## config.mk

```make
export PLATFORM = ihp-sg13g2
export DESIGN_NAME = multicycle_control
export DESIGN_NICKNAME = d
export VERILOG_FILES = /design/src/rtl/mc_pkg.sv /design/src/rtl/alu_decoder.sv /design/src/rtl/multicycle_control.sv
export SDC_FILE = /design/constraint.sdc
export NUM_CORES = 1
export LEC_CHECK = 0
export BUFFER_PORTS_ARGS = -buffer_cell sg13g2_buf_2
export CORE_AREA = 24 24 87 90
export CTS_CLUSTER_DIAMETER = 120
export CTS_CLUSTER_SIZE = 5
export DETAILED_ROUTE_END_ITERATION = 16
export DIE_AREA = 0 0 111 114
export PLACE_DENSITY = 0.53
export SETUP_SLACK_MARGIN = 0.2
export SLEW_MARGIN = 20
export SYNTH_ARGS = -nofsm -noshare
export SYNTH_HDL_FRONTEND = slang
export SYNTH_SLANG_ARGS = --single-unit
```

## constraint.sdc

```tcl
create_clock -name clk -period 1 [get_ports clk]
set_input_delay 0.2 -clock clk [delete_from_list [all_inputs] [get_ports clk]]
set_output_delay 0.2 -clock clk [all_outputs]
set_load 0.01 [all_outputs]
```

## src/rtl/mc_pkg.sv

```systemverilog
// Shared types and encodings for the multicycle control FSM and its ALU decoder.
// MC_JUMP_EN adds the JUMP state to the state enum.
package mc_pkg;

    typedef enum logic [3:0] {
        S_FETCH    = 4'd0,
        S_DECODE   = 4'd1,
        S_MEMADR   = 4'd2,
        S_MEMRD    = 4'd3,
        S_MEMWB    = 4'd4,
        S_MEMWR    = 4'd5,
        S_EXECUTE  = 4'd6,
        S_ALUWB    = 4'd7,
        S_ADDIEXEC = 4'd8,
        S_ADDIWB   = 4'd9,
`ifdef MC_JUMP_EN
        S_BRANCH   = 4'd10,
        S_JUMP     = 4'd11
`else
        S_BRANCH   = 4'd10
`endif
    } state_t;

    localparam logic [5:0] OP_RTYPE = 6'b000000;
    localparam logic [5:0] OP_LW    = 6'b100011;
    localparam logic [5:0] OP_SW    = 6'b101011;
    localparam logic [5:0] OP_BEQ   = 6'b000100;
    localparam logic [5:0] OP_ADDI  = 6'b001000;
    localparam logic [5:0] OP_J     = 6'b000010;

    localparam logic [5:0] FUNCT_ADD = 6'b100000;
    localparam logic [5:0] FUNCT_SUB = 6'b100010;
    localparam logic [5:0] FUNCT_AND = 6'b100100;
    localparam logic [5:0] FUNCT_OR  = 6'b100101;
    localparam logic [5:0] FUNCT_SLT = 6'b101010;

    localparam logic [3:0] ALU_ADD = 4'b0010;
    localparam logic [3:0] ALU_SUB = 4'b0110;
    localparam logic [3:0] ALU_AND = 4'b0000;
    localparam logic [3:0] ALU_OR  = 4'b0001;
    localparam logic [3:0] ALU_SLT = 4'b0111;

    localparam logic [1:0] ALUOP_ADD   = 2'b00;
    localparam logic [1:0] ALUOP_SUB   = 2'b01;
    localparam logic [1:0] ALUOP_FUNCT = 2'b10;

    localparam logic [1:0] SRCB_B      = 2'b00;
    localparam logic [1:0] SRCB_FOUR   = 2'b01;
    localparam logic [1:0] SRCB_IMM    = 2'b10;
    localparam logic [1:0] SRCB_IMMSH  = 2'b11;

    localparam logic [1:0] PCSRC_ALU    = 2'b00;
    localparam logic [1:0] PCSRC_ALUOUT = 2'b01;
    localparam logic [1:0] PCSRC_JUMP   = 2'b10;

endpackage

```

## src/rtl/alu_decoder.sv

```systemverilog
// Combinational ALU operation decode: ALUOp plus the R-type funct field give ALUControl.
module alu_decoder
    import mc_pkg::*;
(
    input  logic [1:0] ALUOp,
    input  logic [5:0] Funct,
    output logic [3:0] ALUControl
);

    always_comb begin
        ALUControl = ALU_ADD;
        case (ALUOp)
            ALUOP_ADD: ALUControl = ALU_ADD;
            ALUOP_SUB: ALUControl = ALU_SUB;
            ALUOP_FUNCT: begin
                case (Funct)
                    FUNCT_ADD: ALUControl = ALU_ADD;
                    FUNCT_SUB: ALUControl = ALU_SUB;
                    FUNCT_AND: ALUControl = ALU_AND;
                    FUNCT_OR:  ALUControl = ALU_OR;
                    FUNCT_SLT: ALUControl = ALU_SLT;
                    default:   ALUControl = ALU_ADD;
                endcase
            end
            default: ALUControl = ALU_ADD;
        endcase
    end

endmodule

```

## src/rtl/multicycle_control.sv

```systemverilog
// Moore control FSM for the multicycle datapath; outputs decode from state only, except PCEn.
// Define MC_JUMP_EN to build the JUMP state; otherwise j is treated as an unsupported opcode.
module multicycle_control
    import mc_pkg::*;
(
    input  logic       clk,
    input  logic       reset,
    input  logic [5:0] Op,
    input  logic [5:0] Funct,
    input  logic       Zero,
    output logic       IorD,
    output logic       MemWrite,
    output logic       IRWrite,
    output logic       RegDst,
    output logic       MemtoReg,
    output logic       RegWrite,
    output logic       ALUSrcA,
    output logic [1:0] ALUSrcB,
    output logic [1:0] PCSrc,
    output logic       PCEn,
    output logic [3:0] ALUControl
);

    state_t     state_q;
    state_t     state_d;

    logic       mem_write_raw;
    logic       ir_write_raw;
    logic       reg_write_raw;
    logic       pc_write;
    logic       branch;
    logic [1:0] alu_op;

    always_ff @(posedge clk or posedge reset) begin
        if (reset) begin
            state_q <= S_FETCH;
        end else begin
            state_q <= state_d;
        end
    end

    always_comb begin
        state_d = S_FETCH;
        case (state_q)
            S_FETCH: state_d = S_DECODE;
            S_DECODE: begin
                case (Op)
                    OP_LW, OP_SW: state_d = S_MEMADR;
                    OP_RTYPE:     state_d = S_EXECUTE;
                    OP_BEQ:       state_d = S_BRANCH;
                    OP_ADDI:      state_d = S_ADDIEXEC;
`ifdef MC_JUMP_EN
                    OP_J:         state_d = S_JUMP;
`endif
                    default:      state_d = S_FETCH;
                endcase
            end
            S_MEMADR:   state_d = (Op == OP_LW) ? S_MEMRD : S_MEMWR;
            S_MEMRD:    state_d = S_MEMWB;
            S_EXECUTE:  state_d = S_ALUWB;
            S_ADDIEXEC: state_d = S_ADDIWB;
            default:    state_d = S_FETCH;
        endcase
    end

    always_comb begin
        IorD          = 1'b0;
        mem_write_raw = 1'b0;
        ir_write_raw  = 1'b0;
        RegDst        = 1'b0;
        MemtoReg      = 1'b0;
        reg_write_raw = 1'b0;
        ALUSrcA       = 1'b0;
        ALUSrcB       = SRCB_B;
        PCSrc         = PCSRC_ALU;
        pc_write      = 1'b0;
        branch        = 1'b0;
        alu_op        = ALUOP_ADD;
        case (state_q)
            S_FETCH: begin
                ALUSrcB      = SRCB_FOUR;
                ir_write_raw = 1'b1;
                pc_write     = 1'b1;
            end
            S_DECODE: ALUSrcB = SRCB_IMMSH;
            S_MEMADR, S_ADDIEXEC: begin
                ALUSrcA = 1'b1;
                ALUSrcB = SRCB_IMM;
            end
            S_MEMRD: IorD = 1'b1;
            S_MEMWB: begin
                MemtoReg      = 1'b1;
                reg_write_raw = 1'b1;
            end
            S_MEMWR: begin
                IorD          = 1'b1;
                mem_write_raw = 1'b1;
            end
            S_EXECUTE: begin
                ALUSrcA = 1'b1;
                alu_op  = ALUOP_FUNCT;
            end
            S_ALUWB: begin
                RegDst        = 1'b1;
                reg_write_raw = 1'b1;
            end
            S_ADDIWB: reg_write_raw = 1'b1;
            S_BRANCH: begin
                ALUSrcA = 1'b1;
                alu_op  = ALUOP_SUB;
                PCSrc   = PCSRC_ALUOUT;
                branch  = 1'b1;
            end
`ifdef MC_JUMP_EN
            S_JUMP: begin
                PCSrc    = PCSRC_JUMP;
                pc_write = 1'b1;
            end
`endif
            default: ;
        endcase
    end

    // Write enables are gated by reset so nothing commits while the FSM is held in FETCH.
    assign MemWrite = mem_write_raw & ~reset;
    assign IRWrite  = ir_write_raw & ~reset;
    assign RegWrite = reg_write_raw & ~reset;
    assign PCEn     = (pc_write | (branch & Zero)) & ~reset;

    alu_decoder u_alu_decoder (
        .ALUOp      (alu_op),
        .Funct      (Funct),
        .ALUControl (ALUControl)
    );

endmodule

```

==> metrics, run 1 <==
mapped cell area=840 µm²; grt total ovfl=0; worst min path class=primary input to flop; clk root buf=buf_2; Hold Fails Final Rpt=0; Distinct cells, synth=28; biggest regs=state_q (4); Final Instance Count excl. Fillers=118; synthesis-to-layout area growth=60.7%; clk buf depth=2; Reg with most FFs=state_q; CP startpoint=state_q[1]$_DFF_PP0_; CTS Buf Count=3; crit-path max FO=6; fmax=935 MHz; crit-path max cell delay=0.23 ns; buffers added on ports=28; vias per std cell=5.33; crit-path cells=nand2b_2 > nor2_2 > and4_1 > nor2b_2 > buf_2; share of layout cells above drive strength 1=46.6%; FF+latch count, synth=4; number of global-route vias before repair=688; status=finished with violations; via count=629; Num Clock Sinks=4; Detail Placement HPWL=2170 µm; CP Launch Type=flop; Crit Reg-Reg Endpoint=state_q[1]$_DFF_PP0_; Top Ports=31; CP required=0.80 ns; Slew headroom=94.1%; reg-to-reg slack, setup=0.13 ns; Max Clock Skew=0.00118 ns; first-pass GRT wire length=4180 µm; RSZ-0062 raised after global routing=yes; Std-Cell Rows=16; post-route clock period utilization=107%; Max Cap Viol=0; placed cell count=100; hold wc startpoint=Op[3]; Power Density=650 nW/µm²; Final WS setup=-0.0690 ns; Die Ht=114 µm; max-fanout violation count=0; Starting Density=22.1%; worst reg-to-reg path cell count=6; GRT Total Usage=3.05%; Synth Area per Inst=12.0 µm²; Warnings, synthesis=1; routed wire length=2670 µm; sequential cell area fraction in the yosys report=23.3%; Post-Synthesis Cells=70; CTS tree=built; CP Capture Type=primary output; critical path's slowest cell=dfrbpq_2; sum of negative setup slack=-0.331 ns; Layout Utilization=35.5%; Tmin final=1.07 ns; failing checks=negative setup slack; total die area=12,700 µm²; Tap Cells=0; max-slew violations=0; pin count of the biggest net entering global routing=9; final setup violation count=9; WS Path Type=flop to primary output; worst slew pin tran=0.148 ns; Worst Hold End=state_q[1]$_DFF_PP0_; RePlAce Congestion=0.550; Leakage Power=156 nW; DRC Markers=0; max reg flops=4; Clock Pin Slew Worst Setup and Hold Paths=0.03 ns; DRC marker count from the first detailed-route iteration=35; most frequent cells in the layout=buf_2 (34), buf_1 (16), inv_1 (6); maximum vdd drop=3950 µV; TritonRoute pass-1 iters=4; most common cell after layout, fill and taps aside=buf_2; final net count=134; Worst EP arrival=0.87 ns; hold path cells=2; initial antenna violation count=0; H-tree depth=1; die width=111 µm; reg-to-reg startpoint=state_q[0]$_DFF_PP0_; WL/cell=22.6 µm; antenna-violating nets left=0; CORE AREA=3800 µm²; Clock Latency Late Sink=0.14 ns; n_diodes=0
==> cell usage after synthesis <==
| library cell | n | area, µm² |
|---|---|---|
| a22oi_1 | 3 | 32.5 |
| nor2_2 | 1 | 10.9 |
| buf_4 | 3 | 43.5 |
| nor4_1 | 2 | 21.8 |
| nand2b_1 | 5 | 45.4 |
| and3_1 | 1 | 12.7 |
| inv_1 | 6 | 32.7 |
| nand3_1 | 2 | 18.1 |
| a21o_1 | 1 | 12.7 |
| nand2b_2 | 1 | 14.5 |
| a21oi_1 | 3 | 27.2 |
| buf_2 | 1 | 9.07 |
| xor2_1 | 1 | 14.5 |
| buf_1 | 3 | 21.8 |
| xnor2_1 | 1 | 14.5 |
| nor2b_1 | 3 | 27.2 |
| a221oi_1 | 1 | 14.5 |
| nor3_1 | 7 | 63.5 |
| nor2_1 | 7 | 50.8 |
| and2_1 | 2 | 18.1 |
| or2_1 | 3 | 27.2 |
| and4_1 | 2 | 29.0 |
| mux2_1 | 1 | 18.1 |
| o21ai_1 | 3 | 27.2 |
| dfrbpq_1 | 4 | 196 |
| tielo | 1 | 7.26 |
| nand2_1 | 1 | 7.26 |
| nor4_2 | 1 | 21.8 |
==> stage by stage <==
step / hold slack (ns) / worst slack (ns) / instance area (µm²) / total power [W]
2_1_floorplan: 0.282 / 0.157 / 875 / 0.000512
3_3_place_gp: 0.391 / 0.0207 / 1100 / 0.000584
3_5_place_dp: 0.386 / 0.0468 / 1100 / 0.000592
4_1_cts: 0.237 / -0.0786 / 1300 / 0.000857
5_1_grt: 0.236 / -0.147 / 1350 / 0.000943
6_report: 0.232 / -0.0690 / 1350 / 0.000878
==> what timing repair did <==
action	4_1_cts	5_1_grt
setup buffers	9	5
setup endpoints to repair	17	17
gates resized for setup	15	4
hold buffers	0	0
endpoints found under the hold margin	0	0
pin swaps	5	4
cloned	0	0
==> worst max path at each step <==
stage / end / cells past startpoint / slack, ns
after floorplan: ALUControl[2] / 4 / 0.16
after global placement: PCEn / 6 / 0.02
after detailed placement: PCEn / 6 / 0.05
after CTS: ALUControl[0] / 5 / -0.08
after global routing: ALUControl[0] / 5 / -0.15
final: ALUControl[0] / 5 / -0.07
==> report_power, final <==
group          internal [W]  total (W)  switching, W
logic              0.000275   0.000473      0.000199
registers          0.000260   0.000288     0.0000277
clock network     0.0000698   0.000116     0.0000464
total              0.000605   0.000878      0.000273
==> layer usage <==
metal   wire [µm]  track usage [%]
Metal5          0                0
Metal3       1290             4.86
Metal2       1340             7.71
Metal4         41                0
==> final cells by class <==
type / count / area [µm²]
sequential: 4 / 203
multi-input combinational: 52 / 590
timing repair buffer: 50 / 475
clock buffer: 4 / 34.5
inverter: 6 / 32.7
tie: 2 / 14.5
fill: 278 / 2450
==> worst max-delay path, delay by kind of cell (launching register included) <==
family,cells,cell delay (ns)
buffers and inverters,1,0.09
flip-flops,1,0.23
AND/OR/NAND/NOR,4,0.41
==> kinds of logic (layout without fill, tap and decap cells) <==
| kind of cell | count (synthesis) | count (layout) | synth area share, % |
|---|---|---|---|
| AND/OR/NAND/NOR | 38 | 38 | 43.9 |
| buffers and inverters | 13 | 60 | 12.7 |
| AO/OA/AOI/OAI | 11 | 11 | 13.6 |
| flip-flops | 4 | 4 | 23.3 |
| XOR/XNOR | 2 | 2 | 3.46 |
| other | 1 | 2 | 0.864 |
| multiplexers | 1 | 1 | 2.16 |
No activity file was read; power rests on OpenSTA's default activity.
==> inputs of run 2 (changes only) <==
ABC_AREA = 0   (was unset)
PLACE_DENSITY = 0.55   (was 0.53)
SYNTH_HIERARCHICAL = 1   (was unset)
==> metrics, run 2 <==
status=finished with violations (unchanged); failing checks=negative setup slack (unchanged); Slew headroom=92.6% (was 94.1%); Synth top area share=21.8% (was 23.3%); hold buffers post-CTS=0 (unchanged); routed wl Metal3=1270 µm (was 1290 µm); XOR/XNOR share of the synthesized area=3.23% (was 3.46%); max reg flops=4 (unchanged); clk buf depth=2 (unchanged); RePlAce Congestion=0.565 (was 0.550); cell taking the most area after synthesis=dfrbpq_1 (unchanged); Synth Area per Inst=11.7 µm² (was 12.0 µm²); Place WS=0.0113 ns (was 0.0468 ns); maximum vdd drop=5850 µV (was 3950 µV); Max Cap Viol=0 (unchanged); CP Launch Type=flop (unchanged); CP Capture Type=primary output (unchanged); share of layout cells above drive strength 1=54.0% (was 46.6%); Worst setup endpoint=ALUControl[1] (was ALUControl[0]); final setup violation count=11 (was 9); Syn Nets=92; worst slew pin tran=0.184 ns (was 0.148 ns); multi-input logic area=659 µm² (was 590 µm²); max-fanout violation count=0 (unchanged); buffers added on ports=28 (unchanged); CORE AREA=3800 µm² (unchanged); Clock Pin Slew Worst Setup and Hold Paths=0.03 ns (about the same); Crit Reg-Reg Endpoint=state_q[3]$_DFF_PP0_ (was state_q[1]$_DFF_PP0_); Std-Cell Rows=16 (unchanged); synthesis-to-layout area growth=60.7% (about the same); Tmin final=1.10 ns (was 1.07 ns); reg-to-reg startpoint=state_q[1]$_DFF_PP0_ (was state_q[0]$_DFF_PP0_); grt total ovfl=0 (unchanged); filler cell count=256 (was 278); sum of negative setup slack=-0.479 ns (was -0.331 ns); fmax=911 MHz (was 935 MHz); reg-to-reg slack, setup=-0.01 ns (was 0.13 ns); Metal2 Routed Length=1420 µm (was 1340 µm); Top Metal Used=Metal4 (unchanged); Top Ports=31 (unchanged); placed inst area=1170 µm² (was 1100 µm²); H-tree depth=1 (unchanged); mux cell area share after synthesis=0% (was 2.16%); worst reg-to-reg path cell count=7 (was 6); antenna-violating nets left=0 (unchanged); Tap Cells=0 (unchanged); number of global-route vias before repair=666 (was 688); crit-path max FO=3 (was 6); main combinational cell family by area after synthesis=simple AND/OR/NAND/NOR gates (unchanged); post-route clock period utilization=110% (was 107%); most common cell after layout, fill and taps aside=buf_2 (unchanged); Metal4 wire length=7 µm (was 41 µm); first-pass GRT wire length=4000 µm (was 4180 µm); WS Path Type=flop to primary output (unchanged); DRC Markers=0 (unchanged); Leakage Power=155 nW (was 156 nW); crit-path max cell delay=0.19 ns (was 0.23 ns); FF+latch count, synth=4 (unchanged); Final WS setup=-0.0975 ns (was -0.0690 ns); ys flop type=dfrbpq_1 (unchanged); total die area=12,700 µm² (unchanged); Die Ht=114 µm (unchanged); routed wire length=2700 µm (was 2670 µm); CP startpoint=state_q[3]$_DFF_PP0_ (was state_q[1]$_DFF_PP0_); biggest regs=state_q (4) (unchanged); clk root buf=buf_2 (unchanged); critical path's slowest cell=dfrbpq_2 (unchanged); Starting Density=23.7% (was 22.1%); hold wc startpoint=Op[4] (was Op[3]); synth cell count leaders=nand3_1 (8), nor2_1 (8), nand2b_1 (7) (was nor2_1 (7), nor3_1 (7), inv_1 (6)); max-slew violations=0 (unchanged); Warnings, synthesis=4 (was 1); sequential cell area fraction in the yosys report=21.8% (was 23.3%); CTS Buf Count=3 (unchanged); CTS tree=built (unchanged); worst min path class=primary input to flop (unchanged); mapped cell area=900 µm² (was 840 µm²); Compound-Gate Fraction of Synth Area=13.7% (was 13.6%); pin count of the biggest net entering global routing=9 (unchanged); Worst EP arrival=0.90 ns (was 0.87 ns); RSZ-0062 raised after global routing=yes (unchanged); crit-path cells=nand2b_1 > nor2_2 > nand3_1 > or4_1 > buf_2 (was nand2b_2 > nor2_2 > and4_1 > nor2b_2 > buf_2); DRC marker count from the first detailed-route iteration=37 (was 35); vias per std cell=5.13 (was 5.33); Power Density=578 nW/µm² (was 650 nW/µm²); Max Clock Skew=0.00368 ns (was 0.00118 ns); initial antenna violation count=0 (unchanged); Reg area=203 µm² (unchanged); final net count=142 (was 134); Hold Fails Final Rpt=0 (unchanged); top area cells in the synthesized netlist=dfrbpq_1 (22%), nand3_1 (8.1%), nand2b_1 (7.1%), nor2_1 (6.5%), a21oi_1 (6.0%) (was dfrbpq_1 (23%), nor3_1 (7.6%), nor2_1 (6.0%), nand2b_1 (5.4%), buf_4 (5.2%)); WL/cell=21.4 µm (was 22.6 µm); most frequent cells in the layout=buf_2 (40), buf_1 (11), nand3_1 (8) (was buf_2 (34), buf_1 (16), inv_1 (6)); simple logic cell fraction of the synthesized area=46.4% (was 43.9%); TritonRoute pass-1 iters=4 (unchanged); die width=111 µm (unchanged); Post-Synthesis Cells=77 (was 70); Num Clock Sinks=4 (unchanged); Detail Placement HPWL=2120 µm (was 2170 µm); Clock Latency Late Sink=0.14 ns (about the same); CP required=0.80 ns (about the same); fin area=1450 µm² (was 1350 µm²); n_diodes=0 (unchanged); Reg with most FFs=state_q (unchanged); GRT Total Usage=2.91% (was 3.05%); via count=647 (was 629); Distinct cells, synth=28 (unchanged)
[run 2: worst min-delay path by stage]
stage	to	slack [ns]	cells after the start
2_1_floorplan	state_q[0]$_DFF_PP0_	0.32	2
3_3_place_gp	state_q[2]$_DFF_PP0_	0.43	4
3_5_place_dp	state_q[2]$_DFF_PP0_	0.43	4
4_1_cts	state_q[2]$_DFF_PP0_	0.28	4
5_1_grt	state_q[2]$_DFF_PP0_	0.29	4
6_report	state_q[1]$_DFF_PP0_	0.28	4
[run 2: worst max-delay path, delay by kind of cell (launching register included)]
kind / cells / cell delay (ns)
buffers and inverters: 1 / 0.09
flip-flops: 1 / 0.19
AND/OR/NAND/NOR: 4 / 0.49
[run 2: kinds of logic (layout without fill, tap and decap cells)]
kind of cell	Yosys count	after routing
and+or+nand+nor	44	44
other	2	2
AOI/OAI and AO/OA	13	13
xor gates and xnor gates	2	2
DFF	4	4
buffers and inverters	12	61
[run 2: stage by stage]
stage               cells  power, W  utilization, %  hold WS (ns)
floorplan              77  0.000497               -         0.321
global placement      111  0.000570            30.7         0.428
detailed placement    111  0.000573            30.7         0.428
CTS                   120  0.000764            34.2         0.281
global route          126  0.000897            38.0         0.289
finish                126  0.000836            38.0         0.283
[run 2: power breakdown]
part / internal, W / switching (W)
registers: 0.000260 / 0.00000842
logic: 0.000229 / 0.000228
clock network: 0.0000697 / 0.0000402
total: 0.000559 / 0.000277
[run 2: area by class of cell]
| type | count | share of cell area (%) |
|---|---|---|
| tie cells | 2 | 1.00 |
| inverters | 5 | 1.88 |
| multi-input cells | 59 | 45.5 |
| repair buffers | 52 | 35.1 |
| clock buffers | 4 | 2.38 |
| flip-flops and latches | 4 | 14.1 |
[run 2: layer usage]
layer,global-route usage [%],vias up
Metal4,0,0
Metal2,7.29,291
Metal3,4.69,4
Metal5,0,-
Metal1,-,352
[run 2: repair_timing]
item | in CTS | in global routing
endpoints found under the setup margin | 17 | 18
pin swaps | 4 | 8
resized for setup | 16 | 19
setup buffers | 5 | 6
==> inputs of run 3 (changes only) <==
HOLD_SLACK_MARGIN = 0.02   (was unset)
clock period = 1.2 ns   (was 1 ns; I/O delays follow)
==> metrics, run 3 (same netlist as run 2, synthesis figures left out) <==
most frequent cells in the layout=buf_2 (37), buf_1 (11), nand3_1 (8) (was buf_2 (40), buf_1 (11), nand3_1 (8)); Max Cap Viol=0 (unchanged); Hold Fails Final Rpt=0 (unchanged); Starting Density=23.7% (unchanged); worst slew pin tran=0.190 ns (was 0.184 ns); share of layout cells above drive strength 1=52.8% (was 54.0%); synthesis-to-layout area growth=64.1% (was 60.7%); CORE AREA=3800 µm² (unchanged); Final Instance Count excl. Fillers=125 (was 126); vias per std cell=5.20 (was 5.13); WS Path Type=flop to primary output (unchanged); DRC Markers=0 (unchanged); H-tree depth=1 (unchanged); Slew headroom=92.4% (was 92.6%); most common cell after layout, fill and taps aside=buf_2 (unchanged); final net count=142 (unchanged); total die area=12,700 µm² (unchanged); max reg flops=4 (unchanged); clk buf depth=2 (unchanged); WL/cell=23.0 µm (was 21.4 µm); Tmin final=1.19 ns; pin count of the biggest net entering global routing=9 (unchanged); DRC marker count from the first detailed-route iteration=71 (was 37); Clock Latency Late Sink=0.15 ns (was 0.14 ns); Die Ht=114 µm (unchanged); status=complete, no violations (was finished with violations); critical path's slowest cell=dfrbpq_2 (unchanged); worst min path class=primary input to flop (unchanged); crit-path cells=nand2b_1 > nor2_2 > nor2_2 > nand3_1 > buf_2 > o21ai_1 > buf_2 (was nand2b_1 > nor2_2 > nand3_1 > or4_1 > buf_2); Tap Cells=0 (unchanged); max-slew violations=0 (unchanged); first-pass GRT wire length=4230 µm (was 4000 µm); antenna-violating nets left=0 (unchanged); placed cell count=106 (was 111); CP required=0.96 ns (was 0.80 ns); fin area=1480 µm² (was 1450 µm²); Worst EP arrival=0.95 ns (was 0.90 ns); post-route clock period utilization=98.9%; Std-Cell Rows=16 (unchanged); GRT Total Usage=3.16% (was 2.91%); TritonRoute pass-1 iters=4 (unchanged); Leakage Power=152 nW (was 155 nW); initial antenna violation count=0 (unchanged); n_diodes=0 (unchanged); maximum vdd drop=3790 µV (was 5850 µV); Top Ports=31 (unchanged); CTS Buf Count=3 (unchanged); buffers added on ports=28 (unchanged); crit-path max FO=4 (was 3); placed inst area=1120 µm² (was 1170 µm²); CP Capture Type=primary output (unchanged); RSZ-0062 raised after global routing=yes (unchanged); crit-path max cell delay=0.21 ns (was 0.19 ns); Max Clock Skew=0.0109 ns (was 0.00368 ns); CTS tree=built (unchanged); filler cell count=265 (was 256); Detail Placement HPWL=2230 µm (was 2120 µm); Clock Pin Slew Worst Setup and Hold Paths=0.04 ns (was 0.03 ns); Reg with most FFs=state_q (unchanged); final setup violation count=0 (was 11); biggest regs=state_q (4) (unchanged); Power Density=500 nW/µm² (was 578 nW/µm²); die width=111 µm (unchanged); number of global-route vias before repair=653 (was 666); via count=650 (was 647); routed wire length=2880 µm (was 2700 µm); RePlAce Congestion=0.549 (was 0.565); max-fanout violation count=0 (unchanged); fmax=843 MHz; CP Launch Type=flop (unchanged); grt total ovfl=0 (unchanged); clk root buf=buf_2 (unchanged); Num Clock Sinks=4 (unchanged)
-- run 3: cell count changes in the layout (fill, tap and decap cells not counted) --
cell / previous run / this run
buf_2: 40 / 37
buf_4: 2 / 0
buf_8: 3 / 7
nor3_1: 2 / 3
nor3_2: 3 / 2
-- run 3: final timing paths --
kind / startpoint / endpoint / slack, ns / cells after the start
worst max-delay path: state_q[2]$_DFF_PP0_ / ALUControl[2] / 0.01 / 7
worst min-delay path: Op[2] / state_q[2]$_DFF_PP0_ / 0.32 / 4
worst max register to register: state_q[0]$_DFF_PP0_ / state_q[3]$_DFF_PP0_ / 0.17 / 8
worst min register to register: state_q[0]$_DFF_PP0_ / state_q[0]$_DFF_PP0_ / 0.47 / 4
max in group asynchronous: reset / state_q[1]$_DFF_PP0_ / 0.74 / 2
min in group asynchronous: reset / state_q[2]$_DFF_PP0_ / 0.43 / 2
-- run 3: stage by stage --
stage	power [W]	worst slack (ns)	hold slack (ns)	utilization, %	TNS (ns)
detailed placement	0.000470	0.0670	0.442	29.5	0
finish	0.000738	0.0131	0.319	38.8	0
global route	0.000786	-0.0735	0.337	38.8	-0.200
CTS	0.000626	-0.00345	0.330	34.5	-0.00345
global placement	0.000472	0.132	0.459	29.5	0
floorplan	0.000389	0.155	0.348	-	0
-- run 3: repair_timing --
item / 4_1_cts / 5_1_grt
hold buffers: 0 / 0
gates resized for setup: 18 / 21
cloned: 0 / 0
pin swaps: 4 / 7
setup buffers: 9 / 7
setup endpoints to repair: 11 / 16
-- run 3: critical path: cells and delay by family (launching register included) --
family	cells	cell delay (ns)
buffers and inverters	2	0.21
AO/OA/AOI/OAI	1	0.09
flip-flops	1	0.21
AND/OR/NAND/NOR	4	0.29
-- run 3: per-layer routing --
layer	vias to the layer above	routed length, µm	GRT usage [%]
Metal3	6	1290	4.77
Metal2	286	1550	8.37
Metal4	0	32	0
Metal5	-	0	0
Metal1	358	-	-
-- run 3: layout make-up --
cell class / count / area, µm² / area share [%]
Multi-Input combinational cell: 59 / 651 / 44.1
Tie cell: 2 / 14.5 / 0.983
Timing Repair Buffer: 52 / 553 / 37.5
Inverter: 5 / 27.2 / 1.84
Clock buffer: 3 / 27.2 / 1.84
Sequential cell: 4 / 203 / 13.8
-- run 3: power by group --
group          switching (W)   total, W  internal (W)
Sequential        0.00000726   0.000223      0.000216
Combinational       0.000195   0.000425      0.000230
Clock              0.0000405  0.0000895     0.0000489
